--- config.mk ---
export PLATFORM = asap7
export DESIGN_NAME = cpu_run_ctrl
export DESIGN_NICKNAME = d
export VERILOG_FILES = /design/src/rtl/cpu_run_ctrl_pkg.sv /design/src/rtl/cpu_run_drain_cnt.sv /design/src/rtl/cpu_run_ctrl.sv
export SDC_FILE = /design/constraint.sdc
export NUM_CORES = 1
export LEC_CHECK = 0
export BUFFER_PORTS_ARGS = -buffer_cell BUFx2_ASAP7_75t_R
export CORE_ASPECT_RATIO = 1.25
export CORE_UTILIZATION = 30
export CORNER = WC
export CTS_BUF_LIST = BUFx4_ASAP7_75t_R BUFx8_ASAP7_75t_R BUFx16f_ASAP7_75t_R
export CTS_CLUSTER_DIAMETER = 10
export DETAILED_ROUTE_END_ITERATION = 10
export GPL_ROUTABILITY_DRIVEN = 0
export HOLD_SLACK_MARGIN = 5.0
export PLACE_DENSITY = 0.65
export REMOVE_ABC_BUFFERS = 1
export SYNTH_ARGS = -nofsm -noshare
export SYNTH_HDL_FRONTEND = slang
export SYNTH_SLANG_ARGS = --single-unit
--- constraint.sdc ---
# times in ps, capacitances in fF
create_clock -name clock -period 360 [get_ports clock]
set_clock_uncertainty 10 [all_clocks]
set_input_delay 0 -clock clock [delete_from_list [all_inputs] [get_ports clock]]
set_output_delay 0 -clock clock [all_outputs]
set_load 1 [all_outputs]
--- src/rtl/cpu_run_ctrl_pkg.sv ---
// Shared definitions for the fetch-side run controller: HALT/NOP encodings and FSM states.
package cpu_run_ctrl_pkg;

    localparam logic [4:0]  HALT_OP  = 5'h1F;
    localparam logic [15:0] NOP_WORD = 16'h0000;

    typedef enum logic [1:0] {
        StIdle  = 2'd0,
        StRun   = 2'd1,
        StStep  = 2'd2,
        StDrain = 2'd3
    } run_state_e;

    // A drain of one cycle still needs a one-bit counter.
    function automatic int unsigned drain_cnt_width(input int unsigned depth);
        return (depth > 1) ? $clog2(depth) : 1;
    endfunction

endpackage

--- src/rtl/cpu_run_drain_cnt.sv ---
// Loadable down-counter with zero flag; times the pipeline drain.
module cpu_run_drain_cnt #(
    parameter int unsigned W = 3
) (
    input  logic         clock,
    input  logic         reset,
    input  logic         load,
    input  logic [W-1:0] load_val,
    input  logic         dec,
    output logic         zero
);

    logic [W-1:0] count_q;

    always_ff @(posedge clock) begin
        if (reset) begin
            count_q <= '0;
        end else if (load) begin
            count_q <= load_val;
        end else if (dec && (count_q != '0)) begin
            count_q <= count_q - 1'b1;
        end
    end

    assign zero = (count_q == '0);

endmodule

--- src/rtl/cpu_run_ctrl.sv ---
// Fetch-side run controller: host start/step/stop, HALT detection, pipeline drain, retire count.
// Define RUN_CTRL_BREAK_EN to add a PC breakpoint comparator (pc, brk_addr, brk_en, brk_hit).
import cpu_run_ctrl_pkg::*;

module cpu_run_ctrl #(
    parameter int unsigned DEPTH = 5,
    parameter int unsigned CNT_W = 16
) (
    input  logic             clock,
    input  logic             reset,
    input  logic             start,
    input  logic             step,
    input  logic             stop,
    input  logic [15:0]      if_ir,
    input  logic             wb_valid,
    output logic             fetch_en,
    output logic             inject_nop,
    output logic             running,
    output logic             halted,
    output logic             done,
    output logic [CNT_W-1:0] retired
`ifdef RUN_CTRL_BREAK_EN
    ,
    input  logic [15:0]      pc,
    input  logic [15:0]      brk_addr,
    input  logic             brk_en,
    output logic             brk_hit
`endif
);

    localparam int unsigned   CW         = drain_cnt_width(DEPTH);
    localparam logic [CW-1:0] DRAIN_LOAD = CW'(DEPTH - 1);

    run_state_e       state_q, state_d;
    logic             fetch_en_q, inject_nop_q, running_q, halted_q, done_q;
    logic [CNT_W-1:0] retired_q;
    logic             drain_zero, drain_load, accept, halt_fetch, brk_match, drain_exit;

    logic unused_ir;
    assign unused_ir = ^if_ir[10:0];

`ifdef RUN_CTRL_BREAK_EN
    logic brk_hit_q;
    assign brk_match = (state_q == StRun) && brk_en && (pc == brk_addr);
`else
    assign brk_match = 1'b0;
`endif

    assign halt_fetch = (if_ir[15:11] == HALT_OP);
    assign accept     = (state_q == StIdle) && (start || step);

    always_comb begin
        state_d = state_q;
        unique case (state_q)
            StIdle: begin
                if (start) begin
                    state_d = StRun;
                end else if (step) begin
                    state_d = StStep;
                end
            end
            StRun: begin
                if (halt_fetch || stop || brk_match) begin
                    state_d = StDrain;
                end
            end
            StStep:  state_d = StDrain;
            StDrain: begin
                if (drain_zero) begin
                    state_d = StIdle;
                end
            end
            default: state_d = StIdle;
        endcase
    end

    assign drain_load = (state_q != StDrain) && (state_d == StDrain);
    assign drain_exit = (state_q == StDrain) && (state_d == StIdle);

    cpu_run_drain_cnt #(
        .W (CW)
    ) u_drain_cnt (
        .clock    (clock),
        .reset    (reset),
        .load     (drain_load),
        .load_val (DRAIN_LOAD),
        .dec      (state_q == StDrain),
        .zero     (drain_zero)
    );

    // Outputs are decoded from the next state so they line up with the state register.
    always_ff @(posedge clock) begin
        if (reset) begin
            state_q      <= StIdle;
            fetch_en_q   <= 1'b0;
            inject_nop_q <= 1'b1;
            running_q    <= 1'b0;
            halted_q     <= 1'b1;
            done_q       <= 1'b0;
            retired_q    <= '0;
        end else begin
            state_q      <= state_d;
            fetch_en_q   <= (state_d == StRun) || (state_d == StStep);
            inject_nop_q <= !((state_d == StRun) || (state_d == StStep));
            running_q    <= (state_d == StRun) || (state_d == StStep);
            done_q       <= drain_exit;
            if (accept) begin
                halted_q <= 1'b0;
            end else if (drain_exit) begin
                halted_q <= 1'b1;
            end
            if ((state_q == StIdle) && start) begin
                retired_q <= '0;
            end else if (wb_valid) begin
                retired_q <= retired_q + 1'b1;
            end
        end
    end

`ifdef RUN_CTRL_BREAK_EN
    always_ff @(posedge clock) begin
        if (reset) begin
            brk_hit_q <= 1'b0;
        end else if (accept) begin
            brk_hit_q <= 1'b0;
        end else if (brk_match) begin
            brk_hit_q <= 1'b1;
        end
    end

    assign brk_hit = brk_hit_q;
`endif

    // A breakpoint hit suppresses the fetch of the matching address in the same cycle.
    assign fetch_en   = fetch_en_q && !brk_match;
    assign inject_nop = inject_nop_q;
    assign running    = running_q;
    assign halted     = halted_q;
    assign done       = done_q;
    assign retired    = retired_q;

endmodule
==> results of run 1 <==
## cells by family after synthesis
kind of cell | synth area share [%]
DFF | 40.42
buffers and inverters | 10.43
xor gates and xnor gates | 2.749
AOI/OAI and AO/OA | 16.98
and+or+nand+nor | 29.43
## through the flow
| step | hold WS (ps) | std cells | setup TNS [ps] | instance area, um^2 |
|---|---|---|---|---|
| floorplan | -18.68 | 138 | -6.614 | 17.38 |
| global placement | 34.09 | 250 | 0 | 22.86 |
| detailed placement | 34.36 | 250 | 0 | 22.86 |
| CTS | 10.22 | 271 | 0 | 24.48 |
| global route | 11.49 | 272 | 0 | 24.73 |
| finish | 12.11 | 272 | 0 | 24.73 |
## synthesized netlist by cell type
cell type	count	area share, %
AND2x2	7	3.4
AND3x1	11	5.3
NOR2x1	4	1.9
AND5x1	5	3.2
DFFHQNx1	25	40
NAND3x1	1	0.89
INVx1	28	6.8
AOI211x1	2	1.9
XNOR2x1	1	0.97
AOI21x1	4	2.6
OR2x4	2	1.3
AND4x1	1	0.57
OAI21x1	5	3.2
AO31x2	1	1.3
AO21x2	2	1.1
XNOR2x2	2	1.8
AO21x1	9	4.4
OR3x1	11	5.3
OR4x1	5	2.8
OR5x1	1	0.65
OR4x2	1	0.65
OR2x2	1	0.49
BUFx2	3	1.2
NAND2x1	4	1.9
OA21x2	2	1.1
BUFx6f	3	2.4
NOR3x1	1	0.89
OA211x2	2	1.3
## layer usage
layer  GRT usage (%)  vias to the layer above  part of all wire (%)
M1                 -                      615                     -
M5             1.495                        0                   3.3
M3             9.602                       60                    50
M2             9.464                      727                    39
M7                 0                        -                     0
M6                 0                        0                     0
M4             1.802                       15                   7.7
## power groups by stage
stage | clock network [mW] | registers [mW] | logic (mW)
floorplan | 0 | 0.0725 | 0.0128
global placement | 0 | 0.0720 | 0.0210
detailed placement | 0 | 0.0720 | 0.0211
CTS | 0.0323 | 0.0692 | 0.0244
global route | 0.0341 | 0.0693 | 0.0258
finish | 0.0316 | 0.0692 | 0.0245
## sequential cells by signal (all words and copies together) (netlist names)
signal               count
done                     1
halted                   1
inject_nop               1
retired                 16
running                  1
state_q                  2
u_drain_cnt.count_q      3
## final cells by class
type | count | area [um^2]
clock buffer | 3 | 0.3062
fill | 313 | 32.67
sequential | 25 | 7.290
timing repair buffer | 68 | 4.986
clock inverter | 1 | 0.05832
tap | 62 | 1.808
multi-input combinational | 85 | 9.054
inverter | 28 | 1.225
## path summary, 6_finish.rpt
kind | from | to | slack, ps | cells past startpoint
min | wb_valid | retired[0]$_SDFFE_PP0P_ | 12 | 4
max | retired[4]$_SDFFE_PP0P_ | retired[11]$_SDFFE_PP0P_ | 13 | 4
max reg2reg | retired[4]$_SDFFE_PP0P_ | retired[11]$_SDFFE_PP0P_ | 13 | 4
min reg2reg | retired[11]$_SDFFE_PP0P_ | retired[11]$_SDFFE_PP0P_ | 96 | 2
## worst register-to-register path, delay by kind of cell, from the launching register on
kind | cells | stage delay (ps)
AO/OA/AOI/OAI | 1 | 19
flip-flops | 1 | 93
AND/OR/NAND/NOR | 3 | 209
## repair_timing
item / in CTS / in global routing
pin swaps: 0 / 1
hold buffers: 17 / 0
setup buffers: 0 / 1
gates cloned: 0 / 0
gates resized for setup: 1 / 1
endpoints found under the setup margin: 2 / 3
endpoints found under the hold margin: 16 / 0
==> impl_metrics.yaml, run 1 <==
worst_setup_path:
  critPathSlowestCell: "DFFHQNx1"
  arrival_ps: 397
  cp_top_family: "simple AND/OR/NAND/NOR gates"
  critPathBufInv: 0
  crit_path_end_kind: "flip-flop"
  critPathMaxStageDelay_ps: 93
  critPathMaxFanout: 9
  critPathRequiredTime_ps: 410
  cp-start-kind: "flip-flop"
  crit_chain: "OR3x1 -> OR4x2 -> OR4x1 -> AOI21x1"
  path_class: "flip-flop to flip-flop"
sta:
  fin_crit_ps: 346.8
  finalMaxSlewViolations: 0
  fmax_mhz: 2883
  rsz0062_at_grt: "false"
  post-route-period-util_pct: 96.34
  setup_viol: 0
  hold_violations: 0
  max_slew_margin_pct: 73.46
  setup_slack_ps: 13.17
  tightest_slew_ps: 84.94
synthesis:
  synth.distinct_cells: 28
  netlist_area_um2: 18.04
  synth_area_per_cell_um2: 0.1252
  synthCells: 144
  yosysWarnings: 1
  seq_area_frac_synth_pct: 40.42
  synth_seq_cells: 25
detailed_routing:
  route.detailed.wl_per_inst_um: 1.239
  wl_m2_um: 131
  viasPerCell: 5.210
  first_pass_iters: 3
  route.m4.wl_um: 26
  drc: 0
  drtIter0Drc: 17
  ant_nets: 0
  via_count: 1417
  wl_um: 337
  m3WireLength_um: 169
grt:
  grt_pass1_wl_um: 579
  overflow: 0
  grt_start_max_net_pins: 15
  first_global_vias: 1428
  grt_usage_pct: 4.602
cells_and_area:
  nNetsFinal: 233
  postLayoutCoreUtil_pct: 43.08
  num_antenna_cells: 0
  final_cell_mix: "BUFx2 (66), INVx1 (28), DFFHQNx1 (25), OR3x1 (11), AND3x1 (11)"
  final_common_cell: "BUFx2"
  area_growth_pct: 37.11
  drive_above_1_share_pct: 44.76
placement:
  port-buffer-count: 31
  post-dp-hpwl_um: 257.1
  detailedPlace.worstSlack_ps: 0.04174
power_and_ir_drop:
  comb_power_share_pct: 19.6
  p_int_mw: 0.09285
  power.total_mw: 0.1254
  p_sw_mw: 0.03219
  cellLeakagePower_nw: 314.3
  pwr-share-clk_pct: 25.2
  swShare_pct: 25.68
  power.density_mw_per_mm2: 5070
  seqPwrFrac_pct: 55.2
  ir_drop_uv: 1417
die:
  io_pins: 43
  fp.dieW_um: 8.935
  fp.dieH_um: 10.67
  core_area_um2: 57.40
  die-area_um2: 95.33
  rows: 31
  start_util_pct: 31.42
cts:
  numCtsBuffers: 3
  cts-root-buf: "BUFx4"
  clock-sinks: 25
  h-tree-depth: 1
  insertion_delay_ps: 77
  cts_tree: "built"
  clockBufferDepth: 2
  path_clk_slew_ps: 40
min_path:
  hold_path_class: "input port to flip-flop"
status:
  status: "complete, no violations"
flow_run:
  drv_cap: 0
Note: power is estimated with default switching activity, not from simulation.
==> inputs of run 2 (changes only) <==
--- a/config.mk
+++ b/config.mk
@@ -5,6 +5,7 @@
 export SDC_FILE = /design/constraint.sdc
 export NUM_CORES = 1
 export LEC_CHECK = 0
+export ABC_AREA = 1
 export BUFFER_PORTS_ARGS = -buffer_cell BUFx2_ASAP7_75t_R
 export CORE_ASPECT_RATIO = 1.25
 export CORE_UTILIZATION = 30
==> impl_metrics.yaml, run 2 <==
cts:
  cts-root-buf: "BUFx4"
  numCtsBuffers: 3
  path_clk_slew_ps: 40
  insertion_delay_ps: 77
  cts_setup_buffers: 0
  cts_tree: "built"
  clockBufferDepth: 2
  h-tree-depth: 1
  clock-sinks: 25
power_and_ir_drop:
  ir_drop_uv: 1468
  power.total_mw: 0.1334
  cellLeakagePower_nw: 297.4
  power.density_mw_per_mm2: 5196
grt:
  grt_usage_pct: 4.167
  grt_pass1_wl_um: 570
  grt_start_max_net_pins: 15
  first_global_vias: 1344
  overflow: 0
die:
  fp.dieH_um: 11.14
  io_pins: 43
  start_util_pct: 31.09
  die-area_um2: 103.7
  core_area_um2: 64.47
  rows: 33
  fp.dieW_um: 9.311
worst_setup_path:
  rr_worst_depth: 8
  crit_path_end_kind: "flip-flop"
  critPathRequiredTime_ps: 414
  critPathMaxFanout: 4
  cp-start-kind: "flip-flop"
  path_class: "flip-flop to flip-flop"
  arrival_ps: 398
min_path:
  hold_path_class: "input port to flip-flop"
  hold_depth: 7
sta:
  tightest_slew_ps: 87.36
  setup_viol: 0
  whs_ps: 5.901
  rsz0062_at_grt: "false"
  fmax_mhz: 2905
  post-route-period-util_pct: 95.63
  finalMaxSlewViolations: 0
  fin_crit_ps: 344.3
  hold_violations: 0
  max_slew_margin_pct: 72.70
cells_and_area:
  fillers: 327
  nNetsFinal: 234
  num_antenna_cells: 0
  final_common_cell: "BUFx2"
  area_growth_pct: 28.08
  final_cell_mix: "BUFx2 (51), INVx1 (26), DFFHQNx1 (25), NOR2x1 (17), NAND2x1 (16)"
  multi_input_area_um2: 10.79
  drive_above_1_share_pct: 41.23
  stdcell_count: 277
  largest_reg_flops: 16
  regArea_um2: 7.290
detailed_routing:
  drc: 0
  drtIter0Drc: 16
  route.detailed.wl_per_inst_um: 1.130
  first_pass_iters: 2
  ant_nets: 0
  wl_um: 313
  via_count: 1326
  viasPerCell: 4.787
synthesis:
  ys.flop_type: "DFFHQNx1"
  yosys.area.top_type: "DFFHQNx1"
  synthArstFlopShare_pct: 0
  synth.distinct_cells: 24
  synthCells: 160
  synth_most_common_cell: "INVx1"
  yosysWarnings: 1
  seq_area_frac_synth_pct: 36.36
  synth_area_per_cell_um2: 0.1253
  synth_seq_cells: 25
  synth_commonest_cells: "INVx1 (26), DFFHQNx1 (25), NOR2x1 (17), NAND2x1 (16), OAI21x1 (10)"
  netlist.area_leader.share_pct: 36.36
  netlist_area_um2: 20.05
  netlist_top_cells_area: "DFFHQNx1 (36%), NOR2x1 (7.4%), NAND2x1 (7.0%)"
status:
  status: "complete, no violations"
placement:
  post-dp-hpwl_um: 262.9
  port-buffer-count: 31
  post-place-cells: 258
flow_run:
  drv_cap: 0
==> run 2: cell families after synthesis <==
family                 share of synthesized area (%)
AO/OA/AOI/OAI                                  15.93
AND/OR/NAND/NOR                                37.09
buffers and inverters                          9.818
flip-flops                                     36.36
XOR/XNOR                                      0.8000
==> run 2: final timing paths <==
path,from,end,slack [ps]
max,state_q[1]$_SDFF_PP0_,u_drain_cnt.count_q[2]$_SDFFE_PP0P_,16
min,if_ir[13],inject_nop$_SDFF_PP1_,6
max reg2reg,state_q[1]$_SDFF_PP0_,u_drain_cnt.count_q[2]$_SDFFE_PP0P_,16
min reg2reg,retired[11]$_SDFFE_PP0P_,retired[11]$_SDFFE_PP0P_,78
==> run 2: repair_timing <==
item,CTS,global route
setup endpoints to repair,0,1
hold buffers,15,0
hold endpoints to repair,22,0
resized for setup,0,1
==> run 2: worst max-delay path, stage by stage, from the launching register on <==
cell and delay, ps:
DFFHQNx1 90, BUFx2 45, AND2x2 39, AOI21x1 34
NAND2x2 26, INVx3 21, NAND2x1 17, AOI21x1 17
BUFx2 29
==> run 2: report_power, final <==
group | leakage [nW] | internal, mW | switching, mW
registers | 65.8 | 0.0688 | 0.00171
logic | 226 | 0.0135 | 0.0169
clock network | 5.66 | 0.0124 | 0.0198
==> run 2: stage by stage <==
step / cell area, um^2 / TNS (ps) / util, % / setup slack [ps]
after floorplan: 19.65 / -23.48 / - / -23.48
after global placement: 24.20 / 0 / 37.54 / 32.25
after detailed placement: 24.20 / 0 / 37.54 / 29.47
after CTS: 25.66 / 0 / 39.80 / 12.99
after global routing: 25.68 / 0 / 39.82 / 1.661
final: 25.68 / 0 / 39.82 / 15.72
==> run 2: layout make-up <==
type,instances,share of cell area (%)
clock buffer,3,1.193
clock inverter,1,0.2271
inverter,32,6.190
multi-input combinational,99,42.02
sequential,25,28.39
tap,66,7.496
timing repair buffer,51,14.48
==> run 2: metal layers <==
metal  wire length (um)  part of all wire [%]  GRT usage, %
M3                  159                    51         8.676
M2                  124                    40         8.562
M4                   23                   7.3         1.730
M7                    0                     0             0
M5                    6                   1.9         1.227
M6                    0                     0             0
==> inputs of run 3 (changes only) <==
--- a/config.mk
+++ b/config.mk
@@ -8,15 +8,16 @@
 export ABC_AREA = 1
 export BUFFER_PORTS_ARGS = -buffer_cell BUFx2_ASAP7_75t_R
 export CORE_ASPECT_RATIO = 1.25
-export CORE_UTILIZATION = 30
+export CORE_UTILIZATION = 48
 export CORNER = WC
 export CTS_BUF_LIST = BUFx4_ASAP7_75t_R BUFx8_ASAP7_75t_R BUFx16f_ASAP7_75t_R
 export CTS_CLUSTER_DIAMETER = 10
 export DETAILED_ROUTE_END_ITERATION = 10
 export GPL_ROUTABILITY_DRIVEN = 0
 export HOLD_SLACK_MARGIN = 5.0
-export PLACE_DENSITY = 0.65
+export PLACE_DENSITY = 0.89
 export REMOVE_ABC_BUFFERS = 1
+export SKIP_CTS_REPAIR_TIMING = 1
 export SYNTH_ARGS = -nofsm -noshare
 export SYNTH_HDL_FRONTEND = slang
 export SYNTH_SLANG_ARGS = --single-unit
==> impl_metrics.yaml, run 3 (synthesized netlist as in run 2, its figures left out) <==
detailed_routing:
  m3WireLength_um: 151
  via_count: 1332
  viasPerCell: 5.183
  first_pass_iters: 2
  wl_m2_um: 112
  route.m4.wl_um: 26
  wl_um: 301
  route.detailed.wl_per_inst_um: 1.171
  ant_nets: 0
  drc: 0
  drtIter0Drc: 14
worst_setup_path:
  critPathBufInv: 2
  critPathRequiredTime_ps: 410
  crit_path_end_kind: "flip-flop"
  critPathSlowestCell: "DFFHQNx1"
  cp-start-kind: "flip-flop"
  cp_common_cell: "AOI21x1"
  critPathMaxFanout: 4
  r2r-start: "state_q[1]$_SDFF_PP0_"
  arrival_ps: 392
  critPathMaxStageDelay_ps: 111
  path_class: "flip-flop to flip-flop"
  cp_top_family: "flip-flops"
  crit_chain: "AND2x2 -> AOI21x1 -> NAND2x2 -> INVx2 -> NAND2x1 -> AOI21x1 -> BUFx2"
  startpoint: "state_q[1]$_SDFF_PP0_"
cells_and_area:
  final_common_cell: "BUFx2"
  area_growth_pct: 24.37
  largest_reg_flops: 16
  final_cell_mix: "BUFx2 (44), INVx1 (26), DFFHQNx1 (25), NOR2x1 (17), NAND2x1 (16)"
  finalInstanceArea_um2: 24.93
  nNetsFinal: 228
  num_antenna_cells: 0
  drive_above_1_share_pct: 39.51
sta:
  rsz0062_at_grt: "false"
  tightest_slew_ps: 99.83
  max_slew_margin_pct: 68.80
  setup_viol: 0
  whs_ps: 5.183
  finalMaxSlewViolations: 0
  fmax_mhz: 2922
  post-route-period-util_pct: 95.05
  fin_tns_setup_ps: 0
  hold_violations: 0
  fin_crit_ps: 342.2
cts:
  clock-sinks: 25
  h-tree-depth: 1
  clockBufferDepth: 2
  cts_tree: "built"
  numCtsBuffers: 3
  insertion_delay_ps: 77
  cts-root-buf: "BUFx4"
  path_clk_slew_ps: 40
placement:
  dpl_cell_area_um2: 23.58
  port-buffer-count: 31
  post-dp-hpwl_um: 244.4
grt:
  grt_pass1_wl_um: 503
  grt_start_max_net_pins: 14
  overflow: 0
  grt_usage_pct: 5.379
  first_global_vias: 1311
status:
  status: "complete, no violations"
die:
  fp.dieW_um: 7.780
  start_util_pct: 49.89
  fp.dieH_um: 9.225
  die-area_um2: 71.77
  core_area_um2: 40.18
  rows: 26
  io_pins: 43
power_and_ir_drop:
  ir_drop_uv: 3727
  power.density_mw_per_mm2: 5410
  cellLeakagePower_nw: 293.3
min_path:
  worstHoldStart: "step"
  hold_path_class: "input port to flip-flop"
flow_run:
  drv_cap: 0
-- run 3: worst register-to-register path, delay by kind of cell (launching register included) --
kind            cells  stage delay [ps]
compound gates      2               52
simple gates        3               99
flops               1              111
buf+inv             2               54
-- run 3: final timing paths --
path	to	slack, ps	depth (start not counted)
hold / removal	halted$_SDFFE_PP1P_	5	5
setup / recovery	u_drain_cnt.count_q[2]$_SDFFE_PP0P_	18	7
setup reg to reg	u_drain_cnt.count_q[2]$_SDFFE_PP0P_	18	7
hold reg to reg	retired[11]$_SDFFE_PP0P_	78	1
-- run 3: final cells by class --
class                   count  area, um^2
fillers                   214       15.25
multi-input cells          99       10.79
flip-flops and latches     25       7.290
repair buffers             45       3.353
inverters                  32       1.575
well taps                  52       1.516
clock buffers               4      0.4082
-- run 3: routing by layer --
| metal | part of all wire (%) | track usage, % |
|---|---|---|
| M6 | 0 | 0 |
| M2 | 37 | 10.03 |
| M3 | 50 | 11.04 |
| M5 | 3.7 | 2.560 |
| M7 | 0 | 0 |
| M4 | 8.6 | 2.610 |
-- run 3: power by group --
group / switching (mW) / internal, mW / leakage [nW]
logic: 0.0160 / 0.0128 / 221
clock network: 0.0189 / 0.0157 / 6.60
registers: 0.00246 / 0.0688 / 65.8
total: 0.0373 / 0.0973 / 293
-- run 3: metrics by stage --
stage	setup slack [ps]	utilization, %	std cells	power [mW]
floorplan	-23.48	-	156	0.09317
CTS	23.57	59.69	244	0.1326
global placement	27.07	58.67	240	0.1000
global route	4.457	62.05	257	0.1389
detailed placement	23.34	58.67	240	0.1002
finish	17.80	62.05	257	0.1349
